[config.mk]
export PLATFORM = ihp-sg13g2
export DESIGN_NAME = pwm_deadtime
export DESIGN_NICKNAME = d
export VERILOG_FILES = /design/src/rtl/pwm_deadtime.sv
export SDC_FILE = /design/constraint.sdc
export NUM_CORES = 1
export LEC_CHECK = 0
export BUFFER_PORTS_ARGS = -buffer_cell sg13g2_buf_2
export CAP_MARGIN = 30
export CORE_AREA = 22 22 85 88
export CTS_CLUSTER_SIZE = 4
export DETAILED_ROUTE_END_ITERATION = 10
export DIE_AREA = 0 0 107 110
export PLACE_DENSITY = 0.64
export SYNTH_ARGS = -nofsm -noshare
export SYNTH_HDL_FRONTEND = slang
export SYNTH_SLANG_ARGS = --single-unit
[constraint.sdc]
create_clock -name clk -period 2.9 [get_ports clk]
set_clock_uncertainty 0.1 [all_clocks]
set_input_delay 0.87 -clock clk [delete_from_list [all_inputs] [get_ports clk]]
set_output_delay 0.87 -clock clk [all_outputs]
set_load 0.1 [all_outputs]
[src/rtl/pwm_deadtime.sv]
// pwm_deadtime: turns a single-ended PWM stream into a complementary
// high-side / low-side gate pair with a programmable dead-time gap at every
// edge. Pulses shorter than the dead-time are swallowed and flagged.
module pwm_deadtime #(
    parameter int DT_WIDTH = 8
) (
    input  logic                clk,
    input  logic                reset,
    input  logic                enable,
    input  logic [DT_WIDTH-1:0] dead_time,
    input  logic                pwm_in,
    output logic                pwm_hi,
    output logic                pwm_lo,
    output logic                pulse_dropped
);

    typedef enum logic [2:0] {
        S_IDLE    = 3'd0,
        S_LO      = 3'd1,
        S_HI      = 3'd2,
        S_DT_RISE = 3'd3,
        S_DT_FALL = 3'd4
    } state_t;

    localparam logic [DT_WIDTH-1:0] CNT_ZERO = '0;
    localparam logic [DT_WIDTH-1:0] CNT_ONE  = DT_WIDTH'(1);

    state_t              state_q, state_d;
    logic [DT_WIDTH-1:0] cnt_q, cnt_d;
    logic                pwm_q;
    logic                drop_d;
    logic                hi_d, lo_d;
    logic                hi_q, lo_q, drop_q;

    // State, counter, input sample and registered gate drives.
    always_ff @(posedge clk) begin
        if (reset) begin
            state_q <= S_IDLE;
            cnt_q   <= CNT_ZERO;
            pwm_q   <= 1'b0;
            hi_q    <= 1'b0;
            lo_q    <= 1'b0;
            drop_q  <= 1'b0;
        end else begin
            state_q <= state_d;
            cnt_q   <= cnt_d;
            pwm_q   <= pwm_in;
            hi_q    <= hi_d;
            lo_q    <= lo_d;
            drop_q  <= drop_d;
        end
    end

    // Next-state logic; disabling the bridge overrides every other transition.
    always_comb begin
        state_d = state_q;
        cnt_d   = cnt_q;
        drop_d  = 1'b0;
        if (!enable) begin
            state_d = S_IDLE;
        end else begin
            case (state_q)
                S_IDLE: begin
                    // Leaving IDLE always inserts a full gap before any gate turns on.
                    if (dead_time == CNT_ZERO) begin
                        state_d = pwm_q ? S_HI : S_LO;
                    end else begin
                        state_d = pwm_q ? S_DT_RISE : S_DT_FALL;
                        cnt_d   = dead_time;
                    end
                end
                S_LO: begin
                    if (pwm_q) begin
                        if (dead_time == CNT_ZERO) begin
                            state_d = S_HI;
                        end else begin
                            state_d = S_DT_RISE;
                            cnt_d   = dead_time;
                        end
                    end
                end
                S_HI: begin
                    if (!pwm_q) begin
                        if (dead_time == CNT_ZERO) begin
                            state_d = S_LO;
                        end else begin
                            state_d = S_DT_FALL;
                            cnt_d   = dead_time;
                        end
                    end
                end
                S_DT_RISE: begin
                    // Input fell back before the gap expired: the pulse is cancelled.
                    if (!pwm_q) begin
                        state_d = S_LO;
                        drop_d  = 1'b1;
                    end else if (cnt_q <= CNT_ONE) begin
                        state_d = S_HI;
                    end else begin
                        cnt_d = cnt_q - CNT_ONE;
                    end
                end
                S_DT_FALL: begin
                    if (pwm_q) begin
                        state_d = S_HI;
                        drop_d  = 1'b1;
                    end else if (cnt_q <= CNT_ONE) begin
                        state_d = S_LO;
                    end else begin
                        cnt_d = cnt_q - CNT_ONE;
                    end
                end
                default: begin
                    state_d = S_IDLE;
                end
            endcase
        end
    end

    // Gate drives decoded from the next state so they change on the transition edge.
    always_comb begin
        hi_d = (state_d == S_HI);
        lo_d = (state_d == S_LO);
    end

    assign pwm_hi        = hi_q;
    assign pwm_lo        = lo_q;
    assign pulse_dropped = drop_q;

endmodule

==> impl_summary.md, run 1 <==
Pwr
The total leakage power is 0.129 uW. The power density over the cells is 228 nW/um2. After layout, the design draws a total of 468 uW. The worst-case IR drop observed on VDD is 2240 uV.

Layout
After the last flow step, the layout net total stands at 168. The final-layout fill cell count is 253. The count of inserted antenna diode cells is 0.

The layout cell share with drive strength beyond 1 is 13.5%. The signed area change from the synthesized netlist to the final layout is 14.4%.

Setup path
Data on the critical path is required at its endpoint by 2.85 ns. Of all nets on the critical path, the largest fanout is 8. The cell family contributing the most delay on the critical path is simple AND/OR/NAND/NOR gates. The critical path contains buffers and inverters numbering 2 combined. The slowest stage of the critical path belongs to the cell mux2_2.

The largest incremental delay on the critical path is 0.22 ns. STA classifies the critical path startpoint as a primary input. The critical path class is in2reg.

Walking the worst path, the cells encountered are buf_2, nor4_1, nand2_1, mux2_2, buf_1, and2_1, a221oi_1. Data on the critical path arrives at its endpoint at 1.84 ns. The worst setup path is captured at a flop.

Die
The number of tap cells inserted is 0. The floorplan has 17 rows. The initial cell density of the core is 44.5%. The floorplan step defined a die boundary enclosing 11,800 um2. The die is 107 um wide. The die extent in y is 110 um. The core region is 4040 um2. For this design the top-level I/O count stands at 15.

Clock tree
The number of buffers on the longest clock path is 2. The post-cts repair resize count is 0. The post-CTS setup buffer count is 0.

Hold repair after CTS inserted 0 buffers. Counting every sink on the clock net gives 15. The number of clock buffers added by TritonCTS is 5.

Clock latency on the worst-skew pair, taken at its later pin, is 0.18 ns. TritonCTS built the clock tree. The cell sitting at the root of the clock tree is a buf_2.

The H-tree was split into 2 levels. Clock-pin slew was measured on the worst setup and hold paths at 0.05 ns.

Synth
The synthesized-area fraction occupied by ao, oa, aoi and oai cells is 15.4%. After Yosys synthesis, XOR and XNOR cells account for 0% of the synthesized area. The most common flop cell mapped by yosys is dfrbpq_1. For this run, the number of Yosys warnings is 1. Of the total synthesized cell area, the portion taken by AND, OR, NAND and NOR gates is 29.3%. The synthesized instance count is 120. The synthesized netlist occupies a cell area of 1800 um2. Summing the sequential cell areas from Yosys gives 40.9% of the chip area. Counting distinct cell types in the post-synthesis netlist gives 27. After synthesis, the largest family of logic cells by area is simple AND/OR/NAND/NOR gates. After synthesis, the mean cell area works out to 15.0 um2. The mux cell area share after synthesis is 8.18%.

The synthesis-stage register bit count is 15.

STA
The number of max-fanout violations in the final report is 0. Subtracting the final worst setup slack from the clock period gives 1.90 ns. Once routing completed, OpenROAD measured the worst setup slack at 1.00 ns.

Setup repair after global routing left no endpoint under its margin. The pin slew with the least headroom to its limit is 0.290 ns. Setup violations remaining at the end of the flow were counted as 0. The hold violation total from the final report is 0. The max-slew headroom at the worst pin is 88.4%. The total count of max-transition violations in the final report is 0. For the final routed database, the setup TNS stands at 0 ns.

Based on the critical path, the design can be clocked at up to 527 MHz. The share of the clock period used by the worst path is 65.4%.

Place
The placement-stage worst setup slack is 0.809 ns. Summed over all nets, the half-perimeter wirelength after detailed placement is 2.60 mm. Routability-driven placement finished with a final weighted congestion of 0.481. Buffers placed on the I/O ports in this run total 14.

Global routing
The initial antenna violation count is 0. The wire length of the first global-routing pass is 5.49 mm. Across every metal layer, demand over resource in global routing totals 4.37%. The pin count of the biggest net entering global routing is 9.

The total overflow left after global routing is 0. The number of global-route vias before repair came to 931.

Worst hold path
The worst min-delay path category is reg2reg.

Route
The detailed-route vias per instance is 6.03. For this run, the detailed router's first-pass iteration total came to 4. After detailed routing, the total wire length is 3.28 mm. The routed wirelength normalized by instance count is 21.2 um. The routed layout has 934 vias. Once detail routing completed, the nets flagged for antenna violations numbered 0.

The first routing iteration left 62 violations. After detailed routing, the number of remaining DRC violations is 0.

Outcome
The flow ran to the end, and the final reports show no timing, DRC or antenna violations.

Run
The total of max-cap violations is 0.
## synth_stat cells, types with 2 or more instances
| cell | number | area share, % |
|---|---|---|
| a21o_1 | 3 | 2.1 |
| a21oi_1 | 6 | 3.0 |
| a221oi_1 | 5 | 4.0 |
| and2_1 | 2 | 1.0 |
| and3_1 | 5 | 3.5 |
| buf_2 | 2 | 1.0 |
| dfrbpq_1 | 15 | 41 |
| inv_1 | 9 | 2.7 |
| mux2_1 | 7 | 7.1 |
| nand2_1 | 12 | 4.8 |
| nand3_1 | 4 | 2.0 |
| nand4_1 | 4 | 2.4 |
| nor2_1 | 12 | 4.8 |
| nor2b_1 | 3 | 1.5 |
| nor3_1 | 5 | 2.5 |
| nor4_1 | 3 | 1.8 |
| o21ai_1 | 11 | 5.6 |
| or2_1 | 3 | 1.5 |
## sequential cells by signal, indices dropped and copies added (netlist names)
name and flops:
cnt_q 8, pwm_lo 1, pulse_dropped 1, state_q 3, pwm_hi 1, pwm_q 1
## per-layer routing
metal / up-vias / GRT usage, % / wire length [um]
Metal1: 493 / - / -
Metal2: 404 / 10.9 / 1600
Metal3: 34 / 6.94 / 1450
Metal4: 3 / 0 / 210
Metal5: - / 0 / 28
## where the power goes
| part | switching (uW) | internal [uW] | total [uW] |
|---|---|---|---|
| sequential | 9.53 | 295 | 305 |
| combinational | 47.8 | 34.9 | 82.7 |
| clock | 45.7 | 35.0 | 80.9 |
## through the flow
step / area (um2) / cells / hold slack, ns / util (%)
6_report: 2060 / 155 / 0.206 / 50.9
5_1_grt: 2060 / 155 / 0.217 / 50.9
4_1_cts: 2060 / 155 / 0.207 / 50.9
3_5_place_dp: 2000 / 149 / 0.193 / 49.6
3_3_place_gp: 2000 / 149 / 0.186 / 49.6
2_1_floorplan: 1900 / 134 / 0.173 / -
## cells by family (layout without fill, tap and decap cells)
group,Yosys count,in the layout
buffers and inverters,13,34
AOI/OAI and AO/OA,26,26
DFF,15,15
and+or+nand+nor,57,57
other,1,15
muxes,8,8
## layout by cell type (no fill, tap or decap), types with 4 or more instances in the layout
cell type and count:
tiehi 15, inv_1 10, nand2_1 12, nor3_1 5
buf_2 19, nand3_1 4, a21oi_1 6, nand4_1 4
and3_1 5, a221oi_1 5, dfrbpq_1 15, nor2_1 12
buf_1 5, o21ai_1 11, mux2_1 7
## worst reg2reg max path, stage delays in order (launching register included)
cell      delay (ns)
dfrbpq_1        0.23
or2_1           0.16
o21ai_1         0.18
buf_1           0.22
buf_1           0.22
nand2b_1        0.11
nand3_1         0.08
a221oi_1        0.15
## worst paths after layout
check / startpoint / to / slack, ns / cells past startpoint
min: cnt_q[7]$_SDFFE_PP0P_ / cnt_q[7]$_SDFFE_PP0P_ / 0.21 / 2
min reg2reg: cnt_q[7]$_SDFFE_PP0P_ / cnt_q[7]$_SDFFE_PP0P_ / 0.21 / 2
max reg2reg: state_q[1]$_SDFF_PP0_ / cnt_q[0]$_SDFFE_PP0P_ / 1.31 / 7
max: dead_time[1] / cnt_q[4]$_SDFFE_PP0P_ / 1.00 / 7
## area by class of cell
| class | count | area, um2 | share of cell area, % |
|---|---|---|---|
| Inverter | 9 | 49.0 | 2.38 |
| Timing Repair Buffer | 19 | 163 | 7.94 |
| Multi-Input combinational cell | 91 | 949 | 46.2 |
| Clock buffer | 5 | 45.4 | 2.21 |
| Clock inverter | 1 | 5.44 | 0.265 |
| Tie cell | 15 | 109 | 5.30 |
| Sequential cell | 15 | 735 | 35.7 |
(Power assumes the default switching activity.)
==> inputs of run 2 (changes only) <==
--- a/config.mk
+++ b/config.mk
@@ -11,7 +11,7 @@
 export CTS_CLUSTER_SIZE = 4
 export DETAILED_ROUTE_END_ITERATION = 10
 export DIE_AREA = 0 0 107 110
-export PLACE_DENSITY = 0.64
+export PLACE_DENSITY = 0.66
 export SYNTH_ARGS = -nofsm -noshare
 export SYNTH_HDL_FRONTEND = slang
 export SYNTH_SLANG_ARGS = --single-unit
==> constraint.sdc (replaced) <==
create_clock -name clk -period 1.73 [get_ports clk]
set_clock_uncertainty 0.1 [all_clocks]
set_input_delay 0.519 -clock clk [delete_from_list [all_inputs] [get_ports clk]]
set_output_delay 0.519 -clock clk [all_outputs]
set_load 0.1 [all_outputs]
==> impl_summary.md, run 2 (synthesis results as in run 1) <==
Worst hold path
The worst min-delay path category is reg2reg. The cell count of the worst hold path is 2 (unchanged). The hold path startpoint is cnt_q[7]$_SDFFE_PP0P_.

The end point of the worst hold path is cnt_q[7]$_SDFFE_PP0P_.

STA
Setup repair after global routing left no endpoint under its margin. Dividing the final minimum period by the clock period gives 84.2%. The hold violation total from the final report is 0 (unchanged). The pin slew with the least headroom to its limit is 0.242 ns (-0.0477 ns). The number of max-fanout violations in the final report is 0 (unchanged). The max-slew headroom at the worst pin is 90.3% (+1.9 points). The minimum setup slack in the final design was 0.273 ns (-0.731 ns). The accumulated negative setup slack came to 0 ns (unchanged).

The total count of max-transition violations in the final report is 0 (unchanged). Based on the critical path, the design can be clocked at up to 686 MHz. The worst slack on hold paths was 0.204 ns (-0.00201 ns).

The final-report setup violation count is 0 (unchanged). The final critical-path required period is 1.46 ns.

Die
The die extent in y is 110 um (unchanged). The number of cell rows is 17 (unchanged). The total die area is 11,800 um2 (unchanged). The placeable core area came to 4040 um2 (unchanged).

The number of tap cells inserted is 0 (unchanged). The horizontal die dimension is 107 um (unchanged). The initial cell density of the core was 44.5% (unchanged). The top-level port count is 15 (unchanged).

Clock tree
The number of clock buffers inserted by TritonCTS is 5 (unchanged). The TritonCTS clock tree is built. The insertion delay to the later sink of the worst-skew pair is 0.19 ns (about the same).

CTS placed an instance of buf_2 at the clock tree root. The clock-pin slew reported for the worst setup and hold paths after clock tree synthesis is 0.05 ns (about the same). The post-cts repair resize count is 0 (unchanged). The post-CTS setup buffer count is 0 (unchanged).

The number of buffers on the longest clock path is 2 (unchanged). The CTS H-tree depth is 2 (unchanged). The number of hold-repair buffers added at the cts stage was 0 (unchanged).

The TritonCTS sink count is 15 (unchanged).

Layout
The layout cell share with drive strength beyond 1 is 14.0% (+0.46 points). The count of inserted antenna diode cells is 0 (unchanged). The largest registers in the layout are cnt_q: 8 flops, state_q: 3 flops. The library cell used most frequently in the layout, excluding fill and tap cells, is buf_2. The post-route cell area came to 2080 um2 (+1.1%). The signed area change from the synthesized netlist to the final layout is 15.7%. The flip-flop count of the largest register after layout is 8 (unchanged). The final-layout fill cell count was 248 (-2.0%). The number of nets in the layout is 170 (+1.2%). Leaving out fill and tap cells, the most frequent cells in the layout are 19 x buf_2, 15 x dfrbpq_1, 15 x tiehi.

Counting flops per register, the top entry is cnt_q.

Setup path
The signal on the critical path passes through or2_1, o21ai_1, buf_1, nand2b_1, nand3_1, a221oi_1. The category of the worst setup path capture point is a flop. The capturing point of the worst reg2reg path is cnt_q[0]$_SDFFE_PP0P_. The arrival time reported for the critical path endpoint is 1.40 ns (-0.44 ns). The element type at the critical path start is a flop. Tracing the worst setup path back leads to its startpoint at state_q[1]$_SDFF_PP0_. Among all stages on the critical path, the largest delay is contributed by dfrbpq_1. The depth of the worst register-to-register path came to 6 (-1). The biggest fanout along the worst timing path was 8 (unchanged).

The data required time at the worst endpoint is 1.67 ns (-1.18 ns). The reg-to-reg critical path startpoint is state_q[1]$_SDFF_PP0_. The slack of the worst reg-to-reg path was 0.27 ns (-1.04 ns). The critical path class is reg2reg. The largest incremental delay on the critical path is 0.23 ns (about the same).

Global routing
The number of global-route vias before repair came to 922 (-0.97%). The pin count of the biggest net entering global routing was 9 (unchanged). The initial antenna violation count is 0 (unchanged).

The global-route usage over all layers is 4.35% (-0.018 points). The remaining global-route overflow is 0 (unchanged). The wire length of the first global-routing pass was 5.37 mm (-2.2%).

Route
The final antenna-violating net count was 0 (unchanged). The via count is 892 (-4.5%). The routed wirelength normalized by instance count is 21.1 um (-0.40%). The detailed-route vias per instance is 5.68 (-5.7%). The wire length after detailed routing came to 3.31 mm (+0.88%). The number of violations reported at the end of detailed-routing iteration 0 is 51 (-18%). The detailed-router iteration count before antenna repair is 4 (unchanged).

The final routed DRC violation total was 0 (unchanged).

Pwr
The power density over the cells is 381 nW/um2 (+67%). The maximum resistive drop on vdd is 4850 uV (+120%). The total leakage power is 0.129 uW (about the same).

Run
The total of max-cap violations is 0 (unchanged).

Place
The number of I/O port buffers is 14 (unchanged). The sum of net half-perimeters after detailed placement is 2.61 mm (+0.40%). The final weighted congestion of routability-driven global placement is 0.481 (about the same). The post-placement cell area is 2030 um2 (+1.1%). The placement-stage worst setup slack is 0.109 ns (-0.700 ns).

Outcome
The flow ran to the end, and the final reports show no timing, DRC or antenna violations.
## run 2: changes by cell type in the layout (fill, tap and decap cells not counted)
cell   before  now
buf_1       5    6
buf_4       0    1
## run 2: metal layers
metal | global-route usage [%] | vias up | wire (um)
Metal5 | 0 | - | 0
Metal3 | 6.82 | 18 | 1430
Metal2 | 10.9 | 373 | 1790
Metal4 | 0.0817 | 0 | 93
Metal1 | - | 501 | -
## run 2: how the worst max path moves through the flow
stage	slack, ns	endpoint
detailed placement	0.11	cnt_q[1]$_SDFFE_PP0P_
global route	0.17	cnt_q[0]$_SDFFE_PP0P_
CTS	0.28	cnt_q[0]$_SDFFE_PP0P_
global placement	0.12	pwm_hi$_SDFF_PP0_
floorplan	0.29	pwm_hi$_SDFF_PP0_
finish	0.27	cnt_q[0]$_SDFFE_PP0P_
## run 2: critical path, delay by kind of cell, from the launching register on
| kind | cells | cell delay, ns |
|---|---|---|
| simple gates | 3 | 0.35 |
| buf+inv | 1 | 0.23 |
| compound gates | 2 | 0.40 |
| flops | 1 | 0.23 |
## run 2: through the flow
step / util (%) / power [uW] / cells
after floorplan: - / 620 / 134
after global placement: 50.2 / 653 / 151
after detailed placement: 50.2 / 655 / 151
after CTS: 51.4 / 795 / 157
after global routing: 51.4 / 830 / 157
final: 51.4 / 791 / 157
## run 2: cell type report
cell class	instances	area [um2]	area share, %
clock buffer	5	45.4	2.18
tie	15	109	5.24
timing repair buffer	21	185	8.91
sequential	15	735	35.4
inverter	9	49.0	2.36
clock inverter	1	5.44	0.262
multi-input combinational	91	949	45.7
## run 2: power by group
part / internal, uW / switching, uW
sequential: 495 / 16.4
combinational: 60.3 / 78.9
clock: 58.8 / 81.5
==> inputs of run 3 (changes only) <==
--- a/config.mk
+++ b/config.mk
@@ -11,7 +11,7 @@
 export CTS_CLUSTER_SIZE = 4
 export DETAILED_ROUTE_END_ITERATION = 10
 export DIE_AREA = 0 0 107 110
-export PLACE_DENSITY = 0.66
+export PLACE_DENSITY = 0.64
 export SYNTH_ARGS = -nofsm -noshare
 export SYNTH_HDL_FRONTEND = slang
 export SYNTH_SLANG_ARGS = --single-unit
==> constraint.sdc (replaced) <==
create_clock -name clk -period 1.4 [get_ports clk]
set_clock_uncertainty 0.1 [all_clocks]
set_input_delay 0.42 -clock clk [delete_from_list [all_inputs] [get_ports clk]]
set_output_delay 0.42 -clock clk [all_outputs]
set_load 0.1 [all_outputs]
==> impl_summary.md, run 3 (synthesis results as in run 1) <==
Layout
The count of inserted antenna diode cells is 0 (unchanged). Leaving out fill and tap cells, the most frequent cell in the layout is buf_2. The top cell types in the final layout, fill and taps aside, are 23 x buf_2, 16 x buf_1, 15 x tiehi. The area growth from synthesis to layout is 21.8%.

The number of nets in the layout is 184 (+8.2%). The post-route cell area is 2190 um2 (+5.3%). Ranked by flip-flop count, first place goes to cnt_q.

The layout cell share with drive strength beyond 1 is 15.8% (+1.8 points). The flip-flop count of the largest register after layout is 8 (unchanged). The largest registers in the layout are cnt_q: 8 flops, state_q: 3 flops. The final-layout fill cell count is 247 (-0.40%).

Place
The number of I/O port buffers is 14 (unchanged). The final weighted congestion of routability-driven global placement is 0.482 (+0.12%). The post-placement cell area is 2130 um2 (+4.9%).

The sum of net half-perimeters after detailed placement is 2.67 mm (+2.3%).

STA
The pin slew with the least headroom to its limit is 0.222 ns (-0.0208 ns). The max-slew headroom at the worst pin is 91.2% (+0.83 points). Setup repair after global routing left no endpoint under its margin.

The worst path in the final design needs a cycle of 1.31 ns, including I/O delays and setup. The hold violation total from the final report is 0 (unchanged). The final-report setup violation count was 0 (unchanged).

The total count of max-transition violations in the final report came to 0 (unchanged). The number of max-fanout violations in the final report is 0 (unchanged). The worst slack on hold paths is 0.209 ns (+0.00578 ns). Of the available clock period, the critical path in the final layout requires 93.4%. The top achievable clock speed is 765 MHz.

Pwr
The cell-internal power came to 768 uW (+25%). The total chip power is 987 uW (+25%). The switching power came to 219 uW (+24%). The switching fraction of total power is 22.1% (-0.20 points). The sequential share of power was 64.0% (-0.7 points). The total leakage power was 0.123 uW (-4.9%). The share of power burned in combinational logic was 18.6% (+1.0 points). The power share of the clock group was 17.4% (-0.3 points).

The power density over the cells is 451 nW/um2 (+18%). The maximum resistive drop on vdd was 2910 uV (-40%).

Route
The final routed DRC violation total was 0 (unchanged). The wire length after detailed routing is 3.34 mm (+0.85%). The detailed-router iteration count before antenna repair is 4 (unchanged).

The number of violations reported at the end of detailed-routing iteration 0 is 46 (-9.8%). The routed wirelength normalized by instance count came to 19.5 um (-7.4%). The detailed-route vias per instance is 5.67 (-0.26%). The via count was 969 (+8.6%). The final antenna-violating net count is 0 (unchanged).

Global routing
The wire length of the first global-routing pass is 5.43 mm (+1.1%). The number of global-route vias before repair is 945 (+2.5%). The remaining global-route overflow was 0 (unchanged). The pin count of the biggest net entering global routing is 9 (unchanged). The global-route usage over all layers is 4.31% (-0.036 points). The initial antenna violation count came to 0 (unchanged).

Setup path
The biggest fanout along the worst timing path is 3 (-5). The worst setup path is captured at a flop. The element type at the critical path start is a primary input. The data required time at the worst endpoint was 1.37 ns (-0.30 ns).

The arrival time reported for the critical path endpoint is 1.27 ns (-0.13 ns). The worst setup path is of the in2reg kind.

Worst hold path
The worst min-delay path category is reg2reg.

Clock tree
The clock-pin slew reported for the worst setup and hold paths after clock tree synthesis is 0.04 ns (about the same). The insertion delay to the later sink of the worst-skew pair came to 0.19 ns (about the same). The number of clock buffers inserted by TritonCTS was 5 (unchanged). The TritonCTS sink count is 15 (unchanged). The number of buffers on the longest clock path is 2 (unchanged). The CTS H-tree depth is 2 (unchanged). The tree is rooted in a buf_2. The TritonCTS clock tree is built.

Die
The placeable core area is 4040 um2 (unchanged). The initial cell density of the core came to 44.5% (unchanged). The total die area came to 11,800 um2 (unchanged). The horizontal die dimension is 107 um (unchanged). The number of tap cells inserted is 0 (unchanged).

The number of cell rows came to 17 (unchanged). The top-level port count is 15 (unchanged). The die extent in y is 110 um (unchanged).

Outcome
The flow ran to the end, and the final reports show no timing, DRC or antenna violations.

Run
The total of max-cap violations is 0 (unchanged).
==> run 3: cell count changes in the layout (fill, tap and decap cells not counted) <==
cell	previous run	this run
dfrbpq_1	15	14
buf_1	6	16
dfrbpq_2	0	1
buf_2	19	23
==> run 3: cell type report <==
cell class	instances	area, um2	area share, %
tie cells	15	109	4.98
clock inverters	1	5.44	0.249
multi-input cells	91	949	43.4
flip-flops and latches	15	737	33.7
repair buffers	35	294	13.4
clock buffers	5	45.4	2.07
inverters	9	49.0	2.24
==> run 3: final timing paths <==
path	from	end	slack [ns]	cells past startpoint
worst max-delay path	dead_time[1]	pwm_hi$_SDFF_PP0_	0.09	6
worst min-delay path	cnt_q[7]$_SDFFE_PP0P_	cnt_q[7]$_SDFFE_PP0P_	0.21	2
worst max register to register	state_q[1]$_SDFF_PP0_	cnt_q[6]$_SDFFE_PP0P_	0.10	7
worst min register to register	cnt_q[7]$_SDFFE_PP0P_	cnt_q[7]$_SDFFE_PP0P_	0.21	2
==> run 3: power by group through the flow <==
stage               registers [uW]  logic (uW)  clock network (uW)
floorplan                      640         126                   0
global placement               638         179                   0
detailed placement             639         181                   0
CTS                            631         181                 179
global route                   633         203                 202
finish                         631         184                 172
==> run 3: metal layers <==
layer	global-route usage [%]	up-vias	routed length (um)
Metal2	10.9	430	1790
Metal3	6.78	12	1490
Metal1	-	527	-
Metal5	0	-	0
Metal4	0	0	60
==> run 3: repair_timing <==
item                                    CTS  global route
setup buffers                             0             1
resized for setup                         0             2
endpoints found under the setup margin    0             6
hold endpoints to repair                  0             0
hold buffers                              0             0
==> run 3: worst max-delay path, stage by stage <==
cell      delay [ns]
buf_2           0.06
nor4_1          0.18
nand2_1         0.13
mux2_1          0.15
a221oi_1        0.21
and2_1          0.13
==> run 3: metrics by stage <==
step                      worst slack, ns  std cells  util, %  setup TNS, ns
after detailed placement          -0.0996        164     52.6         -0.779
after global placement             -0.110        164     52.6         -0.864
after floorplan                    0.0605        134        -              0
after global routing               0.0100        171     54.2              0
final                              0.0922        171     54.2              0
after CTS                          0.0414        170     53.9              0
